==> src/rtl/lc3b_writeback_buffer.sv <==
// lc3b_writeback_buffer
//   Single-entry eviction buffer between the L1 data cache memory port and
//   physical memory. A dirty-line writeback is absorbed in one cycle so the
//   refill read that usually follows can go to pmem first. The buffered line
//   drains to pmem after IDLE_FLUSH_DELAY idle cycles, or earlier when a
//   second writeback needs the slot.
//
//   Ports
//     clk, reset            rising-edge clock, synchronous active-high reset
//     mem_address/read/     cache-side request (held until mem_resp)
//       write/wdata
//     mem_rdata, mem_resp   cache-side response (mem_resp is a 1-cycle pulse)
//     pmem_address/read/    pmem-side request (held until pmem_resp)
//       write/wdata
//     pmem_rdata, pmem_resp pmem-side response
//
//   All outputs are registered.
module lc3b_writeback_buffer #(
    parameter int IDLE_FLUSH_DELAY = 2
) (
    input  logic         clk,
    input  logic         reset,
    input  logic [15:0]  mem_address,
    input  logic         mem_read,
    input  logic         mem_write,
    input  logic [127:0] mem_wdata,
    output logic [127:0] mem_rdata,
    output logic         mem_resp,
    output logic [15:0]  pmem_address,
    output logic         pmem_read,
    output logic         pmem_write,
    output logic [127:0] pmem_wdata,
    input  logic [127:0] pmem_rdata,
    input  logic         pmem_resp
);

    typedef enum logic [1:0] {
        S_IDLE,
        S_RESP,
        S_READ,
        S_FLUSH
    } state_t;

    localparam logic [4:0] FLUSH_AT = 5'(IDLE_FLUSH_DELAY);

    state_t         state;
    logic           valid;
    logic [11:0]    tag;
    logic [127:0]   data;
    logic [3:0]     idle_cnt;

    // Byte offset within the line is irrelevant to a line buffer.
    logic           addr_offset_unused;
    assign addr_offset_unused = ^mem_address[3:0];

    always_ff @(posedge clk) begin
        if (reset) begin
            state        <= S_IDLE;
            valid        <= 1'b0;
            tag          <= '0;
            data         <= '0;
            idle_cnt     <= '0;
            mem_rdata    <= '0;
            mem_resp     <= 1'b0;
            pmem_address <= '0;
            pmem_read    <= 1'b0;
            pmem_write   <= 1'b0;
            pmem_wdata   <= '0;
        end else begin
            // Defaults: the response is a single-cycle pulse, and the idle
            // counter only survives in IDLE with nothing requested.
            mem_resp <= 1'b0;
            idle_cnt <= '0;

            unique case (state)
                S_IDLE: begin
                    if (mem_read) begin
                        // A simultaneous mem_write is ignored; the cache
                        // must reissue it.
                        if (valid && tag == mem_address[15:4]) begin
                            mem_rdata <= data;
                            mem_resp  <= 1'b1;
                            state     <= S_RESP;
                        end else begin
                            // Reads bypass a buffered line; it is not
                            // written out first.
                            pmem_read    <= 1'b1;
                            pmem_address <= {mem_address[15:4], 4'h0};
                            state        <= S_READ;
                        end
                    end else if (mem_write) begin
                        if (!valid) begin
                            tag      <= mem_address[15:4];
                            data     <= mem_wdata;
                            valid    <= 1'b1;
                            mem_resp <= 1'b1;
                            state    <= S_RESP;
                        end else begin
                            // Slot busy (even on a tag match, no merging):
                            // drain it, then take the write from IDLE again.
                            pmem_write   <= 1'b1;
                            pmem_address <= {tag, 4'h0};
                            pmem_wdata   <= data;
                            state        <= S_FLUSH;
                        end
                    end else if (valid) begin
                        // Flush once the counter would reach the delay; a
                        // delay of 0 or 1 therefore flushes on the first
                        // idle cycle.
                        if ({1'b0, idle_cnt} + 5'd1 >= FLUSH_AT) begin
                            pmem_write   <= 1'b1;
                            pmem_address <= {tag, 4'h0};
                            pmem_wdata   <= data;
                            state        <= S_FLUSH;
                        end else begin
                            idle_cnt <= idle_cnt + 4'd1;
                        end
                    end
                end

                // The cache still holds its request during this cycle.
                S_RESP: state <= S_IDLE;

                S_READ: begin
                    if (pmem_resp) begin
                        mem_rdata <= pmem_rdata;
                        pmem_read <= 1'b0;
                        mem_resp  <= 1'b1;
                        state     <= S_RESP;
                    end
                end

                // Never aborted; requests arriving meanwhile wait and then
                // see an empty buffer, so they are served from pmem.
                S_FLUSH: begin
                    if (pmem_resp) begin
                        valid      <= 1'b0;
                        pmem_write <= 1'b0;
                        state      <= S_IDLE;
                    end
                end

                default: state <= S_IDLE;
            endcase
        end
    end

endmodule

==> config.mk <==
export PLATFORM = ihp-sg13g2
export DESIGN_NAME = lc3b_writeback_buffer
export DESIGN_NICKNAME = d
export VERILOG_FILES = /design/src/rtl/lc3b_writeback_buffer.sv
export SDC_FILE = /design/constraint.sdc
export NUM_CORES = 1
export LEC_CHECK = 0
export ABC_AREA = 1
export BUFFER_PORTS_ARGS = -buffer_cell sg13g2_buf_2
export CAP_MARGIN = 15
export CORE_MARGIN = 20
export CORE_UTILIZATION = 36
export CTS_CLUSTER_SIZE = 6
export DETAILED_ROUTE_END_ITERATION = 6
export GPL_TIMING_DRIVEN = 0
export PLACE_DENSITY = 0.65
export SYNTH_ARGS = -nofsm -noshare
export SYNTH_HDL_FRONTEND = slang
export SYNTH_SLANG_ARGS = --single-unit
==> constraint.sdc <==
create_clock -name clk -period 1.34 [get_ports clk]
set_input_delay 0.067 -clock clk [delete_from_list [all_inputs] [get_ports clk]]
set_output_delay 0.067 -clock clk [all_outputs]
set_load 0.02 [all_outputs]
==> results of run 1 <==
worst min path at each step:
stage	from	endpoint	slack (ns)	cells after the start
2_1_floorplan	pmem_resp	mem_resp	0.19	2
3_3_place_gp	mem_wdata[108]	data[108]	0.27	3
3_5_place_dp	mem_wdata[101]	data[101]	0.28	3
4_1_cts	pmem_rdata[17]	mem_rdata[17]	0.02	5
5_1_grt	reset	data[0]	0.05	5
6_report	pmem_rdata[17]	mem_rdata[17]	0.08	5
state kept, by name, summed over array words and instances (netlist names), 2 cells and up:
signal / flops
mem_rdata: 128
pmem_wdata: 128
tag: 12
state: 2
pmem_address: 12
data: 128
idle_cnt: 4
placed cells by master, fill, tap and decap left out, drive strengths merged:
master | Yosys | layout
nand3 | 17 | 17
xor2 | 2 | 2
nor2 | 397 | 397
tiehi | 1 | 418
dlygate4sd3 | 0 | 283
antennanp | 0 | 2
o21ai | 283 | 283
dfrbpq | 418 | 418
tielo | 1 | 7
nand2 | 72 | 72
xnor2 | 2 | 2
nand2b | 2 | 2
and4 | 1 | 1
nand4 | 3 | 3
a21oi | 530 | 530
nor4 | 1 | 1
buf | 178 | 1120
inv | 296 | 297
nor2b | 13 | 13
cell families after synthesis:
kind of cell    count (synthesis)  synth area share [%]
compound gates                813                 21.50
xor+xnor                        4                0.1553
buf+inv                       474                 10.98
flops                         418                 54.76
other cells                     2               0.03881
simple gates                  506                 12.57
metrics by stage:
stage               worst slack (ns)  total power [mW]  TNS (ns)  hold slack [ns]  utilization (%)
floorplan                     0.1607             20.49         0           0.1894                -
global placement             -0.1742             21.78    -15.28           0.2747            44.37
detailed placement            -1.135             22.07   -214.69           0.2755            45.53
CTS                          -0.2519             38.38    -23.35          0.02285            57.13
global route                 -0.4894             40.45    -98.61          0.05326            61.97
finish                       -0.3829             39.41    -38.11          0.08007            61.98
layout make-up:
class / count / area [µm²]
repair buffers: 1133 / 16440
plain buffers: 173 / 3952
inverters: 296 / 1651
multi-input cells: 1323 / 13350
clock inverters: 1 / 7.258
clock buffers: 97 / 4400
tie cells: 425 / 3084
diodes: 2 / 10.89
flip-flops and latches: 418 / 20490
fillers: 4873 / 38880
power groups by stage:
| stage | sequential, mW | clock, mW | combinational [mW] |
|---|---|---|---|
| floorplan | 18.4 | 0 | 2.10 |
| CTS | 18.1 | 15.1 | 5.12 |
| finish | 18.1 | 15.1 | 6.19 |
| global placement | 18.2 | 0 | 3.55 |
| global route | 18.2 | 15.7 | 6.59 |
| detailed placement | 18.2 | 0 | 3.82 |
per-layer routing:
layer	wire length, µm	track usage, %
Metal3	57560	19.84
Metal2	61550	26.46
Metal5	67	0
Metal4	4205	0.4009
worst max-delay path, delay by kind of cell, from the launching register on:
kind            cells  cell delay [ns]
compound gates      3             0.20
buf+inv            15             1.05
flops               1             0.22
simple gates        2             0.11
repair_timing:
item	CTS	global route
pin swaps	65	96
endpoints found under the hold margin	270	15
cloned	0	0
hold buffers	269	14
endpoints found under the setup margin	364	395
setup buffers	56	94
gates resized for setup	332	369
==> results by stage, run 1 <==
Outcome:
- The run finished, with violations left.
- The checks that failed: max-fanout violations, negative setup slack.

Job:
- Across the run, the number of max-cap violations was 0.

STA:
- The final number of hold-violating endpoints is 0.
- Measured against its own limit, the worst slew margin works out to between 80 and 90%.
- The count of final max-slew check failures is 0.
- The fraction of the cycle the final worst path needs is 128.6%.
- The setup slack of the critical path after layout is -0.3829 ns.
- The final clock skew is 0.04549 ns.
- Setup violations remaining at the end of the flow were counted as 287.
- After layout, the minimum clock period comes to 1.723 ns.
- The slew of the pin with the lowest slew margin is 0.4825 ns.
- The number of max-fanout violations in the final report came to 3.
- Setup repair after global routing could not meet its margin everywhere.
- Static timing analysis puts the maximum clock frequency at 580.4 MHz.

Worst setup path:
- Counting cells, the worst reg-to-reg path comes to 20.
- STA puts the critical path data arrival time at 1.95 ns.
- The largest fanout of any net on the critical path is 5.
- In this run the worst setup path terminates at pmem_read.
- By startpoint and endpoint, the worst setup path is classified as reg -> reg.
- The signal on the critical path passes through inv_4, nor2_2, buf_8, nand2_2, o21ai_1, buf_1, buf_1, buf_1, buf_1, buf_2, buf_1, buf_1, buf_1, buf_1, buf_1, buf_1, buf_1, buf_1, o21ai_1, a21oi_1.
- The startpoint identified for the worst register-to-register timing path is state[1].
- The kind of end point of the critical path is a flop.
- The capture instance of the worst register-to-register path is pmem_read.
- Tracing the worst setup path back leads to its startpoint at state[1].
- Data on the critical path is required at its endpoint by 1.57 ns.
- Among all stages on the critical path, the largest delay is contributed by sg13g2_dfrbpq_2.
- The worst setup path is launched from a flop.
- The worst stage delay on the critical path is 0.22 ns.
- The flop-to-flop setup slack is -0.38 ns.
- Counting stages on the worst path, the most repeated cell is sg13g2_buf_1.

Floorplan:
- The floorplan step set the die height to 362.3 µm.
- The initialized floorplan defines 84 standard-cell rows.
- The chip width is 362.3 µm.
- The effective utilization at floorplan is a little over a third.
- The floorplan step defined a core boundary enclosing ~0.10 mm².
- The die area is 0.1313 mm².
- Tap insertion was completed with 0 tapcells.
- The I/O pin count is approximately 550.

Placement:
- Summed over all nets, the half-perimeter wirelength after detailed placement is approximately 90,000 µm.
- The count of input and output buffers is between 500 and 600.
- Once placement finished, the instance area stood at 0.04656 mm².
- The number of instances in the placed design is 3,345.
- The congestion estimate from routability-driven global placement came to 0.6380.

Synth:
- For this run, the leading register cell type out of synthesis is sg13g2_dfrbpq_1.
- The cell area after synthesis is between 0.03 and 0.04 mm².
- By area the synthesized netlist is led by sg13g2_dfrbpq_1 55%, sg13g2_a21oi_1 9.9%, sg13g2_nor2_2 7.2%, sg13g2_o21ai_1 6.9%, sg13g2_a21oi_2 4.7%.
- The share of synthesized area occupied by flip-flops and latches is ~55%.
- The number of synthesized register bits is 418.
- The post-synthesis cell count is 2,217.
- In the post-synthesis netlist, the cell with the most instances is sg13g2_dfrbpq_1.
- The distinct cell type count of the synthesized netlist is 27.
- Counting instances in the post-synthesis netlist gives the leading cell types as 418 x sg13g2_dfrbpq_1, 408 x sg13g2_a21oi_1, 283 x sg13g2_o21ai_1.
- Of all cell types, the one taking the most synthesized area is sg13g2_dfrbpq_1.
- In this run the biggest area consumer among cell types represents between 50% and 60% of the synthesized area.
- The total of warnings raised by yosys is 1.
- The synthesized area per cell is 16.87 µm².

GRT:
- The number of antenna violations at the first check in global routing is 0.
- Summed over all layers, the global routing overflow is 0.
- The global-route wire length before repair is 166,800 µm.
- The number of global-route vias before repair is 20,653.
- The maximum number of pins on one net before global-route repair is 17.
- The global-route usage over all layers is 11.51%.

Detailed routing:
- Using the TritonRoute via totals, the vias-per-cell ratio works out to 5.333.
- The number of DRC violations after detailed routing is 0.
- The number of iterations in the first detailed-routing pass is 5.
- In this run, the number of DRC markers left after iteration 0 of detailed routing was approximately 1,200.
- The wire length per cell is 31.90 µm.
- The count of antenna-violating nets left after detailed routing is 0.
- The routed wire length is around 120,000 µm.
- The final route contains 20,629 vias.

Clocking:
- The maximum level of the CTS H-tree is 4.
- CTS placed an instance of sg13g2_buf_16 at the clock tree root.
- TritonCTS built the clock tree.
- The clock passes through at most 3 buffers.
- The number of sinks handled by clock tree synthesis is roughly 420.
- Clock latency on the worst-skew pair, taken at its later pin, is about 0.36 ns.
- Clock-pin slew was measured on the worst setup and hold paths at 0.02 ns.
- The number of clock buffers inserted by TritonCTS is between 80 and 90.

Pwr:
- For this design the total switching power over the nets is between 7 and 8 mW.
- The analysis attributes to cell leakage a power of 3106 nW.
- Of the total power, registers draw between 40 and 50%.
- Per report_power, the combinational group accounts for 15.7% of the total.
- Power spread over the standard cell area amounts to 621.7 mW/mm².
- Net switching is 19.70% of the power.
- Per report_power, the clock group accounts for between 30% and 40% of the total.
- The maximum vdd drop is 0.01176 V.
- The internal power of the cells totals roughly 32 mW.

Final layout:
- Once layout is complete, the cells apart from fillers number 3,868.
- With fillers left out, the area of the finished cells amounts to 0.06339 mm².
- At the end of the flow, the number of nets in the layout was 4,134.
- The growth of design area from synthesis to finish is 69.50%.
- In the final layout, the share of cells above drive strength 1 is between 30% and 40%.

Worst hold path:
- The worst hold path belongs to the class in -> reg.
(Power assumes the default switching activity.)
==> run 2: changes to the inputs <==
--- a/config.mk
+++ b/config.mk
@@ -15,3 +15,2 @@
 export GPL_TIMING_DRIVEN = 0
-export PLACE_DENSITY = 0.65
 export SYNTH_ARGS = -nofsm -noshare
==> constraint.sdc (replaced) <==
create_clock -name clk -period 1.34 [get_ports clk]
set_input_delay 0.134 -clock clk [delete_from_list [all_inputs] [get_ports clk]]
set_output_delay 0.134 -clock clk [all_outputs]
set_load 0.02 [all_outputs]
==> results by stage, run 2 (synthesis gave the netlist of run 1 again) <==
Worst hold path:
- The worst hold path begins at mem_wdata[83].
- The worst min-delay path category is in -> reg.

Detailed routing:
- The routed wire length on Metal3 is approximately 57,000 µm.
- In this run, the number of DRC markers left after iteration 0 of detailed routing was roughly 1,200.
- For this run, design rule violations remaining after detail routing come to 0.
- The count of antenna-violating nets left after detailed routing is 0.
- The final route contains between 15,000 and 20,000 vias.
- After detailed routing, the wire length on Metal2 is 59,310 µm.
- Dividing the detail-routed wire length by the instance count gives 31.90 µm.
- The number of vias per cell after detailed routing is 5.297.
- The wire length on Metal4 is around 3700 µm.
- The number of iterations in the first detailed-routing pass is 4.
- The routed wire length is 120,300 µm.

GRT:
- The number of antenna violations at the first check in global routing is 0.
- The number of global-route vias before repair is roughly 20,000.
- The residual overflow from global routing is 0.
- The global-route wire length before repair is 161,200 µm.
- Entering global routing, the biggest net connects 17 pins.
- Global routing used 11.20% of the available tracks.

Floorplan:
- The tap cell count is 0.
- The number of placement rows is 84.
- The floorplan step set the die width to about 360 µm.
- The floorplan step defined a core boundary enclosing 0.1023 mm².
- During I/O placement, the number of pins put on the boundary was 552.
- Once the floorplan was initialized, standard cells occupied 36.57% of the core.
- The floorplan step defined a die boundary enclosing 0.1313 mm².
- The chip height is approximately 360 µm.

STA:
- The final number of hold-violating endpoints came to 0.
- The final clock skew is 0.05159 ns.
- The count of final max-slew check failures was 0.
- Headroom to the max-slew limit came out at 81.25%.
- Setup repair after global routing could not meet its margin everywhere.
- Once routing completed, OpenROAD measured the worst setup slack at -0.4281 ns.
- The worst path uses 131.9% of the clock period.
- The maximum achievable frequency is 565.6 MHz.
- The slew of the pin with the lowest slew margin is approximately 0.47 ns.
- The final-report setup violation count is 347.
- Subtracting the final worst setup slack from the clock period gives 1.768 ns.
- The number of max-fanout violations in the final report is 2.

Pwr:
- The power per standard cell area is 637.2 mW/mm².
- Across the VDD grid, the largest voltage drop is ~0.013 V.
- The share of power burned in combinational logic is 15.0%.
- The internal portion of the total power is 31.40 mW.
- Net switching is 19.58% of the power.
- Per report_power, the clock group accounts for 38.5% of the total.
- Registers are responsible for a little under half of the overall power.
- The final total power is 39.05 mW.
- The static leakage power is approximately 3200 nW.
- In this run the power spent charging and discharging nets is 7.645 mW.

Worst setup path:
- The startpoint identified for the worst register-to-register timing path is state[1].
- In this run the worst path has a maximum fanout of 4.
- Data arrives at the worst endpoint at 2.00 ns.
- STA classifies the critical path endpoint as a flop.
- The launching element type of the critical path is a flop.
- The setup path with the least slack is of type reg -> reg.
- The critical path starts at state[1].
- STA puts the critical path data required time at about 1.6 ns.

Clocking:
- TritonCTS created 87 clock buffers.
- The clock root buffer is sg13g2_buf_16.
- The maximum count of clock buffers along a single path is 3.
- Counting every sink on the clock net gives roughly 420.
- The insertion delay of the later-clocked pin in the worst-skew pair is 0.37 ns.
- After clock tree synthesis, the clock-pin slew on the worst setup and hold paths is 0.02 ns.
- The maximum level of the CTS H-tree is 4.
- TritonCTS built the clock tree.

Outcome:
- The checks that failed: max-fanout violations, negative setup slack.
- The run finished, with violations left.

Final layout:
- The finished layout holds 3,771 standard cells, fillers aside.
- Compared with the post-synthesis result, the final layout area differs by 63.85%.
- Leaving out fill and tap cells, the most frequent cells in the layout are 600 x sg13g2_buf_2, 418 x sg13g2_tiehi, 410 x sg13g2_dfrbpq_1.
- The largest registers in the layout are data x128, mem_rdata x128, pmem_wdata x128.
- The library cell used most frequently in the layout, excluding fill and tap cells, is sg13g2_buf_2.
- The fraction of final layout cells sized beyond drive strength 1 is 37.67%.
- The net count of the finished layout is 4,038.

Placement:
- Input and output buffers added on the ports amount to ~540.
- The number of instances in the placed design is 3,345.
- The placer congestion estimate is 0.6380.
- The placed wire-length estimate after detailed placement is 90,350 µm.

Job:
- Across the run, the number of max-cap violations was 0.
==> run 2: changes by cell type in the layout (fill, tap and decap cells not counted), moves of 4 or more <==
cell                  delta
sg13g2_dlygate4sd3_1    -78
sg13g2_buf_1            -23
sg13g2_buf_16           -20
sg13g2_a21oi_1          +17
sg13g2_a21oi_2          -17
sg13g2_buf_2            +15
sg13g2_buf_8             +6
sg13g2_buf_4             +4
==> run 2: final timing paths <==
kind	endpoint	slack, ns	cells after the start
worst max-delay path	pmem_read	-0.43	20
worst min-delay path	data[83]	0.06	3
worst max register to register	pmem_read	-0.43	20
worst min register to register	pmem_wdata[110]	0.28	2
==> run 2: stage by stage <==
| step | setup TNS, ns | instance area, µm² | utilization, % | hold WS (ns) | worst slack [ns] |
|---|---|---|---|---|---|
| final | -36.64 | 61280 | 59.92 | 0.06241 | -0.4281 |
| after global routing | -100.91 | 61270 | 59.91 | -0.01947 | -0.5368 |
| after CTS | -23.36 | 56300 | 55.05 | 0.0006201 | -0.2519 |
| after detailed placement | -238.28 | 46560 | 45.53 | 0.2776 | -1.182 |
| after global placement | -30.09 | 45370 | 44.37 | 0.2759 | -0.1742 |
| after floorplan | 0 | 40470 | - | 0.2564 | 0.1607 |
==> run 2: critical path, cell delays in order, from the launching register on <==
cell and delay (ns):
sg13g2_dfrbpq_2 0.22, sg13g2_inv_4 0.04, sg13g2_nor2_2 0.07, sg13g2_buf_8 0.09
sg13g2_nand2_2 0.05, sg13g2_o21ai_1 0.07, sg13g2_buf_1 0.11, sg13g2_buf_1 0.07
sg13g2_buf_1 0.07, sg13g2_buf_1 0.06, sg13g2_buf_2 0.07, sg13g2_buf_1 0.07
sg13g2_buf_1 0.07, sg13g2_buf_1 0.06, sg13g2_buf_1 0.07, sg13g2_buf_1 0.08
sg13g2_buf_1 0.08, sg13g2_buf_1 0.08, sg13g2_buf_1 0.08, sg13g2_o21ai_1 0.07
sg13g2_a21oi_1 0.08
==> run 2: layout make-up <==
| class | count | area [µm²] |
|---|---|---|
| tie cells | 425 | 3084 |
| flip-flops and latches | 418 | 20490 |
| plain buffers | 171 | 3665 |
| diodes | 1 | 5.443 |
| repair buffers | 1039 | 14710 |
| inverters | 296 | 1651 |
| clock buffers | 97 | 4400 |
| multi-input cells | 1323 | 13260 |
| clock inverters | 1 | 7.258 |
| fillers | 5104 | 40990 |
==> run 2: timing repair <==
item,4_1_cts,5_1_grt
gates resized for setup,333,314
endpoints found under the setup margin,364,396
setup buffers,56,77
hold buffers,139,66
pin swaps,65,74
endpoints found under the hold margin,139,72
==> run 2: metal layers <==
layer	global-route usage, %	vias up	part of all wire [%]
Metal1	-	10231	-
Metal2	25.11	9189	49
Metal3	19.85	548	48
Metal4	0.3111	8	3.1
Metal5	0	-	0.056
==> run 2: power groups by stage <==
stage / registers [mW] / logic (mW) / clock network, mW
after floorplan: 18.4 / 2.10 / 0
after global routing: 18.2 / 6.26 / 15.7
after CTS: 18.1 / 4.87 / 15.1
after global placement: 18.2 / 3.55 / 0
after detailed placement: 18.2 / 3.82 / 0
final: 18.1 / 5.86 / 15.0
==> run 3: changes to the inputs <==
clock period = 2 ns   (was 1.34 ns; I/O delays follow)
==> results by stage, run 3 (synthesis gave the netlist of run 1 again) <==
Detailed routing:
- The number of DRC violations after detailed routing is 0.
- The wire length per cell is roughly 31 µm.
- The number of vias per cell after detailed routing is 5.229.
- The count of antenna-violating nets left after detailed routing is 0.
- Summed over all layers, the routed wires come to 112,800 µm.
- For this block, the via count after detailed routing is 18,750.
- The starting DRC count in detailed routing is 996.
- The pre-antenna-repair detailed-routing pass consisted of 4 iterations.

Placement:
- The placer congestion estimate is approximately 0.64.
- The number of instances in the placed design is 3,345.
- In this run the tool buffered the top-level ports with 541 buffer cells.
- The placed wire-length estimate after detailed placement is 90,350 µm.

Clocking:
- The maximum level of the CTS H-tree is 4.
- At the later pin of the worst-skew pair, clock insertion delay measures roughly 0.38 ns.
- The TritonCTS clock tree is built.
- Clock-pin slew was measured on the worst setup and hold paths at 0.02 ns.
- The tree built by TritonCTS fans out to ~420 sinks.
- The maximum count of clock buffers along a single path is 3.
- Clock tree synthesis selected as its root buffer the cell sg13g2_buf_16.
- Clock tree synthesis inserted a total of 87 buffers.

Final layout:
- The growth of design area from synthesis to finish is 42.86%.
- Counting the fill cells in the layout gives approximately 5,900.
- Leaving out fill and tap cells, the most frequent cell in the layout is sg13g2_buf_2.
- The fraction of the core area covered by cells at the end of the flow is 52.24%.
- In the final layout, the registers with the most flip-flops are data x128, mem_rdata x128, pmem_wdata x128.
- In the layout the commonest cells are 608 x sg13g2_buf_2, 418 x sg13g2_dfrbpq_1, 418 x sg13g2_tiehi.
- The fraction of final layout cells sized beyond drive strength 1 is 32.76%.
- The footprint of the multi-input gates is 0.01280 mm².
- After the flow finishes, the layout carries non-filler instances totaling 3,586.
- In the final layout, flip-flops and latches occupy just over 0.02 mm².
- The number of nets in the layout is ~3,900.

Worst setup path:
- The critical path contains buffers and inverters numbering 9 combined.
- The largest single stage delay on the critical path is 0.36 ns.
- Of all nets on the critical path, the largest fanout is 8.
- The setup path with the least slack is of type in -> reg.
- The critical-path cell with the highest stage delay is sg13g2_dlygate4sd3_1.
- At the worst endpoint, the required time is 2.23 ns.
- The launching element type of the critical path is a primary input.
- On the critical path the largest part of the delay comes from buffers and inverters.
- The kind of end point of the critical path is a flop.
- In this design, the critical path's most frequently occurring cell is sg13g2_buf_8.
- STA puts the critical path data arrival time at around 2.1 ns.
- The critical path goes through dlygate4sd3_1, buf_2, buf_1, inv_2, o21ai_1, nand2_2, buf_8, buf_16, buf_8, buf_8, buf_1, a21oi_2, nor2_2.

Outcome:
- The run finished, with violations left.
- The checks that failed: max-fanout violations.

STA:
- Derived from the worst setup path, the maximum achievable clock frequency is 530.9 MHz.
- The worst slew margin relative to its limit is 81.12%.
- The final clock skew is 0.07016 ns.
- The final-report setup violation count is 0.
- Adding up every negative setup slack in the final design gives 0 ns.
- The slew of the pin with the lowest slew margin is 0.4735 ns.
- The number of max-fanout violations in the final report is 3.
- The final-layout worst hold slack is between 0.08 and 0.09 ns.
- The clock period minus final worst setup slack is ~1.9 ns.
- The final number of hold-violating endpoints is 0.
- The count of final max-slew check failures is 0.
- The fraction of the cycle the final worst path needs is 94.18%.

Pwr:
- The power per standard cell area is 467.6 mW/mm².
- The analysis attributes to cell leakage a power of 3428 nW.
- The worst-case IR drop observed on VDD is ~0.011 V.

GRT:
- The first global-routing pass estimated 153,500 µm of wire.
- The global-route usage over all layers is 10.73%.
- The number of antenna violations at the first check in global routing came to 0.
- The number of global-route vias before repair is 18,993.
- The residual overflow from global routing is 0.
- The maximum number of pins on one net before global-route repair is 17.

Worst hold path:
- The worst hold path belongs to the class in -> reg.

Floorplan:
- The number of placement rows is 84.
- The die area is 0.1313 mm².
- After floorplanning, the core was sized to cover 0.1023 mm².
- 552 I/O pins were placed.
- The flow inserted 0 tap cells.
- The chip height is roughly 360 µm.
- The die is 362.3 µm wide.
- Once the floorplan was initialized, standard cells occupied 36.57% of the core.

Job:
- The number of maximum-capacitance constraint violations is 0.
-- run 3: layout make-up --
| cell class | count | share of cell area [%] |
|---|---|---|
| antenna | 2 | 0.02038 |
| buffer | 178 | 4.599 |
| clock buffer | 97 | 8.236 |
| clock inverter | 1 | 0.01359 |
| inverter | 296 | 3.091 |
| multi-input combinational | 1323 | 23.95 |
| sequential | 418 | 38.33 |
| tie | 425 | 5.774 |
| timing repair buffer | 846 | 15.98 |
-- run 3: path summary, 6_finish.rpt --
check / slack [ns] / from / to / cells after the start
setup / recovery: 0.12 / mem_read / mem_rdata[26] / 13
hold / removal: 0.08 / mem_wdata[54] / data[54] / 3
setup reg to reg: 0.26 / state[1] / mem_rdata[26] / 14
hold reg to reg: 0.27 / data[88] / pmem_wdata[88] / 2
-- run 3: timing repair --
item,CTS,global route
setup endpoints to repair,104,189
resized for setup,5,37
endpoints found under the hold margin,10,135
hold buffers,10,128
setup buffers,0,3
-- run 3: per-stage QoR --
step	total power, mW	setup WS [ns]	instance area (µm²)
after floorplan	13.73	0.8207	40470
after global routing	25.72	-0.02008	53410
after global placement	14.59	0.4414	45370
after CTS	24.85	0.06588	51150
final	24.98	0.1163	53420
after detailed placement	14.79	-0.5878	46560
-- run 3: worst register-to-register path: stages (launching register included) --
cell,delay [ns]
sg13g2_dfrbpq_1,0.21
sg13g2_buf_16,0.10
sg13g2_inv_4,0.02
sg13g2_nor2_2,0.04
sg13g2_buf_4,0.11
sg13g2_nand2_2,0.08
sg13g2_o21ai_1,0.09
sg13g2_nand2_2,0.11
sg13g2_buf_8,0.11
sg13g2_buf_16,0.08
sg13g2_buf_8,0.12
sg13g2_buf_8,0.12
sg13g2_buf_1,0.21
sg13g2_a21oi_2,0.14
sg13g2_nor2_2,0.04
-- run 3: layer usage --
| layer | track usage [%] | part of all wire [%] | up-vias | wire length, µm |
|---|---|---|---|---|
| Metal5 | 0 | 0.044 | - | 50 |
| Metal4 | 0.1379 | 2.4 | 2 | 2659 |
| Metal3 | 19.58 | 49 | 408 | 55610 |
| Metal2 | 23.50 | 48 | 8511 | 54510 |
| Metal1 | - | - | 9829 | - |
-- run 3: report_power, final --
group	switching [mW]	total [mW]	internal [mW]
combinational	1.64	2.77	1.13
sequential	0.175	12.1	12.0
clock	3.03	10.1	7.03
total	4.85	25.0	20.1
